## config.mk

```make
export PLATFORM = ihp-sg13g2
export DESIGN_NAME = result_display_flat
export DESIGN_NICKNAME = d
export VERILOG_FILES = /design/src/rtl/result_display_pkg.sv /design/src/rtl/result_display_if.sv /design/src/rtl/seg7_decoder.sv /design/src/rtl/result_display.sv /design/src/flat_wrapper.sv
export SDC_FILE = /design/constraint.sdc
export NUM_CORES = 1
export LEC_CHECK = 0
export BUFFER_PORTS_ARGS = -buffer_cell sg13g2_buf_2
export CORE_MARGIN = 22
export CORE_UTILIZATION = 30
export CTS_BUF_LIST = sg13g2_buf_16
export CTS_CLUSTER_DIAMETER = 80
export DETAILED_ROUTE_END_ITERATION = 8
export PLACE_DENSITY = 0.58
export RECOVER_POWER = 100
export SYNTH_ARGS = -nofsm -noshare
export SYNTH_HDL_FRONTEND = slang
export SYNTH_SLANG_ARGS = --single-unit
export TNS_END_PERCENT = 10
```

## constraint.sdc

```tcl
create_clock -name clk_i -period 2.45 [get_ports clk_i]
set_input_delay 0.49 -clock clk_i [delete_from_list [all_inputs] [get_ports clk_i]]
set_output_delay 0.49 -clock clk_i [all_outputs]
set_load 0.01 [all_outputs]
```

## src/rtl/result_display_pkg.sv

```systemverilog
// result_display_pkg: shared types and seven-segment glyph constants for the result display
package result_display_pkg;
  typedef enum logic {IDLE, CONV} state_t;
  typedef struct packed {
    logic       blank;
    logic [3:0] nib;
  } digit_t;
  localparam logic [6:0] BLANK = 7'b1111111;
  localparam logic [15:0][6:0] GLYPHS = {
    7'b0001110, 7'b0000110, 7'b0100001, 7'b1000110,
    7'b0000011, 7'b0001000, 7'b0010000, 7'b0000000,
    7'b1111000, 7'b0000010, 7'b0010010, 7'b0011001,
    7'b0110000, 7'b0100100, 7'b1111001, 7'b1000000
  };
  localparam digit_t BLANK_DIGIT = '{blank: 1'b1, nib: 4'h0};
endpackage

```

## src/rtl/result_display_if.sv

```systemverilog
// result_display_if: result/op-select load port (res_i, sel_i, load_i, dec_i) and display drive (busy_o, an_o, seg_o, dp_o)
interface result_display_if;
  logic [7:0] res_i;
  logic [1:0] sel_i;
  logic       load_i;
  logic       dec_i;
  logic       busy_o;
  logic [3:0] an_o;
  logic [6:0] seg_o;
  logic       dp_o;
  modport master (output res_i, sel_i, load_i, dec_i, input busy_o, an_o, seg_o, dp_o);
  modport slave (input res_i, sel_i, load_i, dec_i, output busy_o, an_o, seg_o, dp_o);
endinterface

```

## src/rtl/seg7_decoder.sv

```systemverilog
// seg7_decoder: digit code (blank flag + nibble) in d, active-low gfedcba pattern out on seg
module seg7_decoder
  import result_display_pkg::*;
(
  input  digit_t     d,
  output logic [6:0] seg
);
  assign seg = d.blank ? BLANK : GLYPHS[d.nib];
endmodule

```

## src/rtl/result_display.sv

```systemverilog
// result_display: hex/decimal 4-digit multiplexed seven-segment output stage; ports clk_i, rst_i (sync, high), bus (slave: res/sel/load/dec in, busy/an/seg/dp out)
module result_display
  import result_display_pkg::*;
#(
  parameter int REFRESH_DIV = 100000
) (
  input logic             clk_i,
  input logic             rst_i,
  result_display_if.slave bus
);
  localparam int PW = $clog2(REFRESH_DIV);
  logic [PW-1:0] presc;
  logic [1:0]    idx;
  state_t        state, state_n;
  logic [19:0]   sh, adj, sh_n;
  logic [11:0]   bcd;
  logic [2:0]    cnt;
  logic [1:0]    sel_p, sel_d;
  digit_t        d0, d1, d2, cur;
  always_ff @(posedge clk_i)
    if (rst_i) begin
      presc <= '0;
      idx   <= '0;
    end else if (presc == PW'(REFRESH_DIV - 1)) begin
      presc <= '0;
      idx   <= idx + 2'd1;
    end else begin
      presc <= presc + 1'b1;
    end
  always_ff @(posedge clk_i)
    state <= rst_i ? IDLE : state_n;
  always_comb
    state_n = state == IDLE ? ((bus.load_i && bus.dec_i) ? CONV : IDLE)
                            : (cnt == 3'd7 ? IDLE : CONV);
  // one double-dabble step: add 3 to every BCD nibble >= 5, then shift left
  always_comb begin
    adj = sh;
    for (int k = 0; k < 3; k++)
      if (adj[8+4*k +: 4] >= 4'd5) adj[8+4*k +: 4] = adj[8+4*k +: 4] + 4'd3;
    sh_n = {adj[18:0], 1'b0};
    bcd  = sh_n[19:8];
  end
  always_ff @(posedge clk_i)
    if (rst_i) begin
      d0    <= '0;
      d1    <= '0;
      d2    <= BLANK_DIGIT;
      sel_d <= '0;
      sel_p <= '0;
      sh    <= '0;
      cnt   <= '0;
    end else if (state == IDLE && bus.load_i) begin
      sel_p <= bus.sel_i;
      cnt   <= '0;
      if (bus.dec_i) begin
        sh <= {12'b0, bus.res_i};
      end else begin
        d0    <= {1'b0, bus.res_i[3:0]};
        d1    <= {1'b0, bus.res_i[7:4]};
        d2    <= BLANK_DIGIT;
        sel_d <= bus.sel_i;
      end
    end else if (state == CONV) begin
      sh  <= sh_n;
      cnt <= cnt + 3'd1;
      // display only changes once the final BCD value exists
      if (cnt == 3'd7) begin
        d0    <= {1'b0, bcd[3:0]};
        d1    <= {bcd[11:4] == 8'd0, bcd[7:4]};
        d2    <= {bcd[11:8] == 4'd0, bcd[11:8]};
        sel_d <= sel_p;
      end
    end
  assign cur = idx == 2'd3 ? digit_t'({3'b000, sel_d}) : idx == 2'd2 ? d2 : idx[0] ? d1 : d0;
  seg7_decoder u_dec (.d(cur), .seg(bus.seg_o));
  assign bus.an_o   = ~(4'b0001 << idx);
  assign bus.dp_o   = ~&idx;
  assign bus.busy_o = state == CONV;
endmodule

```

## src/flat_wrapper.sv

```systemverilog
// flat-port wrapper written by rule: the top's interface ports become plain ports
module result_display_flat import result_display_pkg::*;
#(
  parameter int REFRESH_DIV = 100000
)
  (clk_i, rst_i, bus_res_i, bus_sel_i, bus_load_i, bus_dec_i, bus_busy_o, bus_an_o, bus_seg_o, bus_dp_o);
  result_display_if bus_i ();
  input logic clk_i;
  input logic rst_i;
  input wire logic [$bits(bus_i.res_i)-1:0] bus_res_i;
  input wire logic [$bits(bus_i.sel_i)-1:0] bus_sel_i;
  input wire logic [$bits(bus_i.load_i)-1:0] bus_load_i;
  input wire logic [$bits(bus_i.dec_i)-1:0] bus_dec_i;
  output wire logic [$bits(bus_i.busy_o)-1:0] bus_busy_o;
  output wire logic [$bits(bus_i.an_o)-1:0] bus_an_o;
  output wire logic [$bits(bus_i.seg_o)-1:0] bus_seg_o;
  output wire logic [$bits(bus_i.dp_o)-1:0] bus_dp_o;
  assign bus_i.res_i = bus_res_i;
  assign bus_i.sel_i = bus_sel_i;
  assign bus_i.load_i = bus_load_i;
  assign bus_i.dec_i = bus_dec_i;
  assign bus_busy_o = bus_i.busy_o;
  assign bus_an_o = bus_i.an_o;
  assign bus_seg_o = bus_i.seg_o;
  assign bus_dp_o = bus_i.dp_o;
  result_display #(.REFRESH_DIV(REFRESH_DIV)) u_core (.clk_i(clk_i), .rst_i(rst_i), .bus(bus_i));
endmodule
```

==> results of run 1 <==
## layout make-up
cell class | count | area, µm² | share of cell area [%]
sequential | 61 | 2990 | 38.9
multi-input combinational | 301 | 2980 | 38.7
clock buffer | 17 | 771 | 10.0
clock inverter | 3 | 16.3 | 0.213
inverter | 15 | 81.6 | 1.06
timing repair buffer | 53 | 408 | 5.31
tie | 61 | 443 | 5.76
## logic make-up after synthesis
group                     Yosys count  synth area share [%]
and+or+nand+nor                   182                  24.1
AOI/OAI and AO/OA                  83                  13.6
DFF                                61                  47.1
buffers and inverters              39                  5.54
xor gates and xnor gates           24                  5.49
muxes                              12                  4.06
other                               1                 0.114
## stage by stage
step	area, µm²	cells
floorplan	6790	462
global placement	6950	491
detailed placement	6950	491
CTS	7730	511
global route	7680	511
finish	7680	511
## worst max-delay path: stages (launching register included)
cell	delay [ns]
dfrbpq_1	0.18
buf_1	0.16
buf_1	0.18
mux2_1	0.19
mux2_1	0.19
nor2b_1	0.16
o21ai_1	0.09
o21ai_1	0.08
buf_1	0.11
## state kept, by name (all words and copies together) (netlist names)
name / count
u_core.idx: 2
u_core.d1: 5
u_core.sel_d: 2
u_core.d2: 5
u_core.bus.busy_o: 1
u_core.presc: 17
u_core.cnt: 3
u_core.sel_p: 2
u_core.sh: 20
u_core.d0: 4
## Yosys cell counts
master	count	area, µm²
a221oi_1	6	87.1
xnor2_1	15	218
inv_1	15	81.6
nand3b_1	2	25.4
buf_2	5	45.4
a21oi_2	2	29.0
nor2b_1	10	90.7
nor2b_2	2	25.4
buf_8	4	94.3
dfrbpq_1	61	2990
buf_4	3	43.5
xor2_1	9	131
or3_1	1	12.7
mux4_1	2	76.2
a22oi_1	17	184
and4_1	2	29.0
a21oi_1	31	281
buf_1	12	87.1
nand3_1	14	127
or2_1	1	9.07
and4_2	1	16.3
nand2_1	47	341
mux2_1	10	181
o21ai_1	17	154
and3_1	2	25.4
nand4_1	9	98.0
nor4_1	2	21.8
nor3_2	2	32.7
and2_1	5	45.4
nor2_1	61	443
nor3_1	13	118
tiehi	1	7.26
a21o_1	10	127
nand2b_1	8	72.6
## path summary, 6_finish.rpt
kind	endpoint	slack, ns
min	u_core.sh[3]	0.30
max reg2reg	u_core.presc[13]	1.09
min reg2reg	u_core.sh[3]	0.30
max	bus_seg_o[5]	0.41
## per-layer routing
layer	wire length, µm	track usage, %	vias to the layer above	part of all wire [%]
Metal1	-	-	1587	-
Metal2	5910	10.9	1259	54
Metal3	4970	7.17	23	45
Metal4	92	0	3	0.84
Metal5	5	0	-	0.046
## report_power, final
part           internal [W]  switching, W
registers           0.00138     0.0000115
clock network       0.00100      0.000364
logic             0.0000394     0.0000724
==> results.json, run 1 <==
{
  "synth.distinct_cells": 34,
  "grt_pass1_vias": 3071,
  "power_w": 0.00287,
  "worst_pin_slew_ns": 0.279,
  "gp_congestion": 0.511,
  "antenna_found_initial": 0,
  "relSlewSlack_pct": 88.9,
  "routed_wl_um": 11000,
  "grt_usage_pct": 4.41,
  "wl_per_cell_um": 21.5,
  "num_antenna_cells": 0,
  "fin_crit_ns": 2.04,
  "reg2reg_depth": 6,
  "path_clk_slew_ns": 0.02,
  "arrival_ns": 1.55,
  "core_area_um2": 20800,
  "die_h_um": 189,
  "fp-row-count": 38,
  "ctsResizeCount": 0,
  "start_kind": "flop",
  "required_ns": 1.96,
  "dp_slack_ns": 0.639,
  "power.density_nw_per_um2": 373,
  "cts_tree": "built",
  "port_buffers": 26,
  "ys_seq_area_share_pct": 47.1,
  "cts_buffer_depth": 2,
  "rsz0062_at_grt": "false",
  "layout_setup_ws_ns": 0.413,
  "grt_pass1_wl_um": 18300,
  "cts.sinks": 61,
  "nFillCells": 1334,
  "postCtsSetupRepairBufs": 0,
  "worstHoldStart": "u_core.sh[3]",
  "finalClockSkew_ns": 0.00396,
  "numCtsBuffers": 17,
  "hold_buffers": 0,
  "utilization_pct": 36.9,
  "yosysWarnings": 1,
  "synth_area_per_cell_um2": 15.8,
  "start_util_pct": 30.5,
  "gr-total-overflow": 0,
  "timing.final.max_slew_violations": 0,
  "final_cell_mix": "61 x nor2_1, 61 x dfrbpq_1, 61 x tiehi",
  "hold_path_class": "reg -> reg",
  "synth_seq_cells": 61,
  "nNetsFinal": 524,
  "whs_ns": 0.303,
  "p_leak_nw": 858,
  "status": "finished, violations left",
  "drv_fanout": 1,
  "clk_latency_ns": 0.21,
  "drt_iter0_drc": 120,
  "ir_drop_mv": 4.38,
  "drive_gt1_share_pct": 6.07,
  "syn_area_um2": 6350,
  "drc": 0,
  "root_buffer": "buf_16",
  "dr.pass1.iters": 4,
  "ctsHtreeMaxLevel": 4,
  "r2r-start": "u_core.presc[0]",
  "die_x_um": 189,
  "grt_max_degree": 17,
  "die-area_um2": 35900,
  "syn_inst": 402,
  "max_freq_mhz": 491,
  "hold_viol": 0,
  "finalSetupViolations": 0,
  "finalSetupTns_ns": 0,
  "cap_violations": 0,
  "holdPathStages": 2,
  "violations": "fanout limit",
  "area_delta_synth_final_pct": 21.0,
  "ant_nets": 0,
  "startpoint": "u_core.idx[1]",
  "dp_hpwl_um": 8540,
  "crit_path_end_kind": "output port",
  "path_class": "reg -> out",
  "path_max_fanout": 8,
  "taps": 0,
  "io-pin-count": 27,
  "vias": 2872,
  "period_share_pct": 83.1,
  "vias_per_cell": 5.62
}
Power figures use the tool's default switching activity.
==> run 2: changes to the inputs <==
--- a/config.mk
+++ b/config.mk
@@ -5,6 +5,7 @@
 export SDC_FILE = /design/constraint.sdc
 export NUM_CORES = 1
 export LEC_CHECK = 0
+export ABC_AREA = 1
 export BUFFER_PORTS_ARGS = -buffer_cell sg13g2_buf_2
 export CORE_MARGIN = 22
 export CORE_UTILIZATION = 30
==> constraint.sdc (replaced) <==
create_clock -name clk_i -period 1.9 [get_ports clk_i]
set_input_delay 0.38 -clock clk_i [delete_from_list [all_inputs] [get_ports clk_i]]
set_output_delay 0.38 -clock clk_i [all_outputs]
set_load 0.01 [all_outputs]
==> run 2 against run 1 <==
Effect of this change:
- the run still ends with fanout limit unresolved
- flip-flop and latch count stayed put
- worst setup slack worse by 0.26 ns
- count of clock-buffer cells in the layout stayed put
- global-route usage is 0.083 points higher
- cell count is 1.4% lower
- clock power is 28% higher
- worst hold slack worse by 0.024 ns
- critical path depth is 3 higher
- via count is 4.4% lower
- area after synthesis is 10% lower
- sequential power is 29% higher
- wire length is 7.2% lower
- largest cell class unchanged
==> results.json, run 2 <==
{
  "status": "finished, violations left",
  "violations": "fanout limit",
  "final_cell_mix": "61 x tiehi, 60 x nor2_1, 59 x dfrbpq_1",
  "grt_util_metal4_pct": 0,
  "ir_drop_mv": 6.77,
  "fin_crit_ns": 1.75,
  "cts.sinks": 61,
  "nFillCells": 1206,
  "max_freq_mhz": 573,
  "fp-row-count": 36,
  "wl_per_cell_um": 20.2,
  "dp_slack_ns": 0.225,
  "path_clk_slew_ns": 0.02,
  "synth_area_leaders": "dfrbpq_1 52%, nor2_1 8.0%, a21oi_1 7.6%",
  "path_class": "reg -> out",
  "nNetsFinal": 517,
  "slowest_stage": "dfrbpq_2",
  "area_delta_synth_final_pct": 26.8,
  "drt_iter0_drc": 111,
  "cap_violations": 0,
  "crit_path_end_kind": "output port",
  "routed_wl_um": 10200,
  "ant_nets": 0,
  "yosysWarnings": 1,
  "grt_max_degree": 17,
  "dr.pass1.iters": 4,
  "die_h_um": 182,
  "cts_tree": "built",
  "use_metal2_pct": 10.5,
  "seq_area_um2": 2990,
  "grt_most_used_layer": "Metal2",
  "synth_seq_cells": 61,
  "final_common_cell": "tiehi",
  "rsz0062_at_grt": "false",
  "hold_path_class": "reg -> reg",
  "power.density_nw_per_um2": 515,
  "syn_inst": 389,
  "dp_hpwl_um": 7950,
  "cts_buffer_depth": 2,
  "required_ns": 1.52,
  "drc": 0,
  "taps": 0,
  "die-area_um2": 33100,
  "fin_area_um2": 7230,
  "cpMostUsedCell": "nor2_1",
  "antenna_found_initial": 0,
  "numCtsBuffers": 17,
  "root_buffer": "buf_16",
  "grt_usage_pct": 4.50,
  "utilization_pct": 38.6,
  "relSlewSlack_pct": 86.8,
  "cp_num_buf_inv": 3,
  "core_area_um2": 18700,
  "worst_path_largest_cell_delay_ns": 0.22,
  "syn_area_um2": 5710,
  "finalSetupTns_ns": 0,
  "yosys_most_used_dff": "dfrbpq_1",
  "synth.distinct_cells": 25,
  "holdPathStages": 1,
  "post_dp_cell_area_um2": 6420,
  "layout_setup_ws_ns": 0.154,
  "synth_common_cells": "63 x nor2_1, 61 x dfrbpq_1, 48 x a21oi_1",
  "largest_reg_flops": 20,
  "p_leak_nw": 750,
  "io-pin-count": 27,
  "synth_top_area_share_pct": 52.4,
  "arrival_ns": 1.37,
  "top_regs": "u_core.sh (20), u_core.presc (17)",
  "drive_gt1_share_pct": 9.52,
  "finalSetupViolations": 0,
  "vias_per_cell": 5.45,
  "ys_seq_area_share_pct": 52.4,
  "crit_family": "simple AND/OR/NAND/NOR gates",
  "grt_pass1_vias": 2938,
  "path_cells": "nor2_2, inv_1, nor2b_1, a221oi_1, nor2_1, inv_1, nor2_1, nor2_1, o21ai_1, nand2_1, buf_1",
  "r2r-start": "u_core.presc[0]",
  "synth_most_common_cell": "nor2_1",
  "fin_cells": 504,
  "start_kind": "flop",
  "gr-total-overflow": 0,
  "reg2reg_depth": 9,
  "worst_pin_slew_ns": 0.332,
  "timing.final.max_slew_violations": 0,
  "use_metal3_pct": 7.80,
  "cp_num_cells": 11,
  "period_share_pct": 91.9,
  "port_buffers": 26,
  "drv_fanout": 1,
  "path_max_fanout": 8,
  "finalClockSkew_ns": 0.0189,
  "clk_latency_ns": 0.22,
  "die_x_um": 182,
  "vias": 2745,
  "worstHoldStart": "u_core.presc[0]",
  "gp_congestion": 0.523,
  "ctsHtreeMaxLevel": 4,
  "start_util_pct": 30.4,
  "multi_input_area_um2": 2370,
  "top_register": "u_core.sh",
  "startpoint": "u_core.idx[0]",
  "hold_viol": 0,
  "placedCellCount": 481,
  "grt_pass1_wl_um": 16800,
  "synth_area_leader_cell": "dfrbpq_1",
  "num_antenna_cells": 0,
  "synth_area_per_cell_um2": 14.7
}
run 2: changes by cell type in the layout (fill, tap and decap cells not counted), sizes merged, moves of 8 or more:
cell   change
a21o      -10
a21oi     +15
inv       +32
mux2      -10
nand3      -8
o21ai     +11
xnor2     -10
xor2       -8
run 2: logic make-up (layout without fill, tap and decap cells):
family / count (synthesis) / count (layout) / synth area share (%)
simple gates: 166 / 166 / 23.9
buf+inv: 61 / 116 / 6.26
xor+xnor: 6 / 6 / 1.53
flops: 61 / 61 / 52.4
other cells: 1 / 61 / 0.127
compound gates: 94 / 94 / 15.8
run 2: path summary, 6_finish.rpt:
check / to / slack, ns
worst max-delay path: bus_seg_o[5] / 0.15
worst min-delay path: u_core.presc[0] / 0.28
worst max register to register: u_core.presc[16] / 0.32
worst min register to register: u_core.presc[0] / 0.28
run 2: layer usage:
| metal | vias to the layer above | wire length (µm) |
|---|---|---|
| Metal5 | - | 6 |
| Metal4 | 3 | 109 |
| Metal3 | 23 | 4900 |
| Metal2 | 1206 | 5170 |
| Metal1 | 1513 | - |
run 2: layout make-up:
type | count | share of cell area (%)
Sequential cell | 61 | 41.4
Tie cell | 61 | 6.12
Clock buffer | 17 | 10.7
Multi-Input combinational cell | 266 | 32.7
Clock inverter | 3 | 0.226
Inverter | 47 | 3.56
Timing Repair Buffer | 49 | 5.37
run 2: through the flow:
step                      total power [W]  hold WS (ns)
final                             0.00372         0.279
after global routing              0.00384         0.294
after global placement            0.00198         0.271
after CTS                         0.00375         0.287
after floorplan                   0.00192         0.259
after detailed placement          0.00198         0.280
run 2: repair_timing:
| action | CTS | global route |
|---|---|---|
| hold buffers | 0 | 0 |
| setup endpoints to repair | 1 | 7 |
| gates resized for setup | 1 | 7 |
| setup buffers | 0 | 3 |
run 2: power breakdown:
part           total [W]  switching (W)  internal (W)
clock network    0.00176       0.000467       0.00129
logic           0.000161       0.000108     0.0000533
registers        0.00180      0.0000158       0.00179
==> run 3: changes to the inputs <==
--- a/config.mk
+++ b/config.mk
@@ -12,7 +12,7 @@
 export CTS_BUF_LIST = sg13g2_buf_16
 export CTS_CLUSTER_DIAMETER = 80
 export DETAILED_ROUTE_END_ITERATION = 8
-export PLACE_DENSITY = 0.58
+export PLACE_DENSITY = 0.6
 export RECOVER_POWER = 100
 export SYNTH_ARGS = -nofsm -noshare
 export SYNTH_HDL_FRONTEND = slang
==> constraint.sdc (replaced) <==
create_clock -name clk_i -period 1.6 [get_ports clk_i]
set_input_delay 0.32 -clock clk_i [delete_from_list [all_inputs] [get_ports clk_i]]
set_output_delay 0.32 -clock clk_i [all_outputs]
set_load 0.01 [all_outputs]
==> run 3 against run 2 <==
Effect of this change:
- the run ends with fanout limit, setup timing unresolved
- flip-flop and latch count unchanged
- cell count increased by 3.0%
- cell area increased by 2.4%
- die area unchanged
- sequential power increased by 19%
- utilization increased by 0.92 points
- wire length increased by 3.7%
- clock power increased by 18%
- global-route usage increased by 0.21 points
- first-iteration DRC count decreased by 27%
- critical endpoint is now bus_seg_o[3]
==> results.json, run 3 (synthesis results as in run 2) <==
{
  "nNetsFinal": 532,
  "numCtsBuffers": 17,
  "reg2reg_depth": 9,
  "grt_pass1_wl_um": 17800,
  "required_ns": 1.28,
  "grt_usage_pct": 4.71,
  "grt_max_degree": 17,
  "vias_per_cell": 5.50,
  "grt_pass1_vias": 2903,
  "final_cell_mix": "61 x tiehi, 59 x nor2_1, 59 x dfrbpq_1",
  "post_dp_cell_area_um2": 6470,
  "vias": 2856,
  "fin_area_um2": 7410,
  "path_clk_slew_ns": 0.02,
  "dp_hpwl_um": 8270,
  "ir_drop_mv": 8.22,
  "die_h_um": 182,
  "path_max_fanout": 6,
  "hold_viol": 0,
  "ctsHtreeMaxLevel": 4,
  "drv_fanout": 1,
  "start_kind": "flop",
  "finalClockSkew_ns": 0.00407,
  "hold_buffers": 0,
  "period_share_pct": 106,
  "top_regs": "u_core.sh (20), u_core.presc (17)",
  "relSlewSlack_pct": 90.8,
  "cts_tree": "built",
  "clk_latency_ns": 0.21,
  "finalSetupTns_ns": -0.412,
  "seq_area_um2": 2990,
  "nFillCells": 1213,
  "gr-total-overflow": 0,
  "core_area_um2": 18700,
  "power.density_nw_per_um2": 598,
  "max_freq_mhz": 587,
  "num_antenna_cells": 0,
  "rsz0062_at_grt": "true",
  "io-pin-count": 27,
  "die-area_um2": 33100,
  "finalSetupViolations": 7,
  "taps": 0,
  "top_register": "u_core.sh",
  "worst_pin_slew_ns": 0.230,
  "cap_violations": 0,
  "status": "finished, violations left",
  "port_buffers": 26,
  "arrival_ns": 1.38,
  "cts.sinks": 61,
  "gp_congestion": 0.482,
  "area_delta_synth_final_pct": 29.8,
  "final_common_cell": "tiehi",
  "utilization_pct": 39.5,
  "power_w": 0.00443,
  "violations": "fanout limit, setup timing",
  "wl_per_cell_um": 20.4,
  "drc": 0,
  "die_x_um": 182,
  "ant_nets": 0,
  "hold_path_class": "reg -> reg",
  "crit_path_end_kind": "output port",
  "drt_iter0_drc": 81,
  "antenna_found_initial": 0,
  "whs_ns": 0.275,
  "drive_gt1_share_pct": 13.3,
  "fp-row-count": 36,
  "dr.pass1.iters": 5,
  "cts_buffer_depth": 2,
  "routed_wl_um": 10600,
  "largest_reg_flops": 20,
  "multi_input_area_um2": 2400,
  "path_class": "reg -> out",
  "timing.final.max_slew_violations": 0,
  "holdPathStages": 1,
  "p_leak_nw": 741,
  "layout_setup_ws_ns": -0.103,
  "root_buffer": "buf_16",
  "fin_crit_ns": 1.70,
  "start_util_pct": 30.4
}
run 3: changes by cell type in the layout (fill, tap and decap cells not counted), moves of 3 or more:
cell / change
buf_2: +12
a21oi_1: -3
a21oi_2: +3
buf_1: +3
run 3: layout make-up:
cell class,count,area share (%)
inverter,47,3.53
clock inverter,3,0.220
clock buffer,17,10.4
multi-input combinational,266,32.5
timing repair buffer,64,7.01
sequential,61,40.4
tie,61,5.98
run 3: final timing paths:
path,startpoint,endpoint,slack [ns]
setup / recovery,u_core.idx[0],bus_seg_o[3],-0.10
hold reg to reg,u_core.presc[0],u_core.presc[0],0.28
hold / removal,u_core.presc[0],u_core.presc[0],0.28
setup reg to reg,u_core.presc[0],u_core.presc[16],0.12
run 3: repair_timing:
| item | in CTS | in global routing |
|---|---|---|
| setup buffers | 8 | 4 |
| setup endpoints to repair | 7 | 9 |
| cloned | 0 | 0 |
| pin swaps | 4 | 7 |
| resized for setup | 15 | 4 |
run 3: worst max-delay path, cell delays in order (launching register included):
cell,delay (ns)
dfrbpq_2,0.21
nor2_2,0.06
buf_2,0.09
a221oi_1,0.24
a21oi_2,0.08
buf_2,0.11
nand2_2,0.05
a21oi_2,0.05
nand2b_1,0.07
nand4_1,0.10
buf_2,0.12
run 3: where the power goes:
group	switching (W)	internal (W)	total [W]
Clock	0.000549	0.00153	0.00208
Sequential	0.0000192	0.00212	0.00214
Combinational	0.000134	0.0000697	0.000204
run 3: metal layers:
| layer | up-vias | global-route usage (%) | routed length [µm] |
|---|---|---|---|
| Metal1 | 1550 | - | - |
| Metal4 | 2 | 0 | 184 |
| Metal3 | 58 | 6.88 | 4190 |
| Metal5 | - | 0 | 18 |
| Metal2 | 1246 | 12.6 | 6180 |
run 3: stage by stage:
step | cells | worst slack [ns]
6_report | 519 | -0.103
4_1_cts | 515 | -0.0474
2_1_floorplan | 449 | 0.206
5_1_grt | 519 | -0.190
3_3_place_gp | 487 | 0.122
3_5_place_dp | 487 | 0.0257
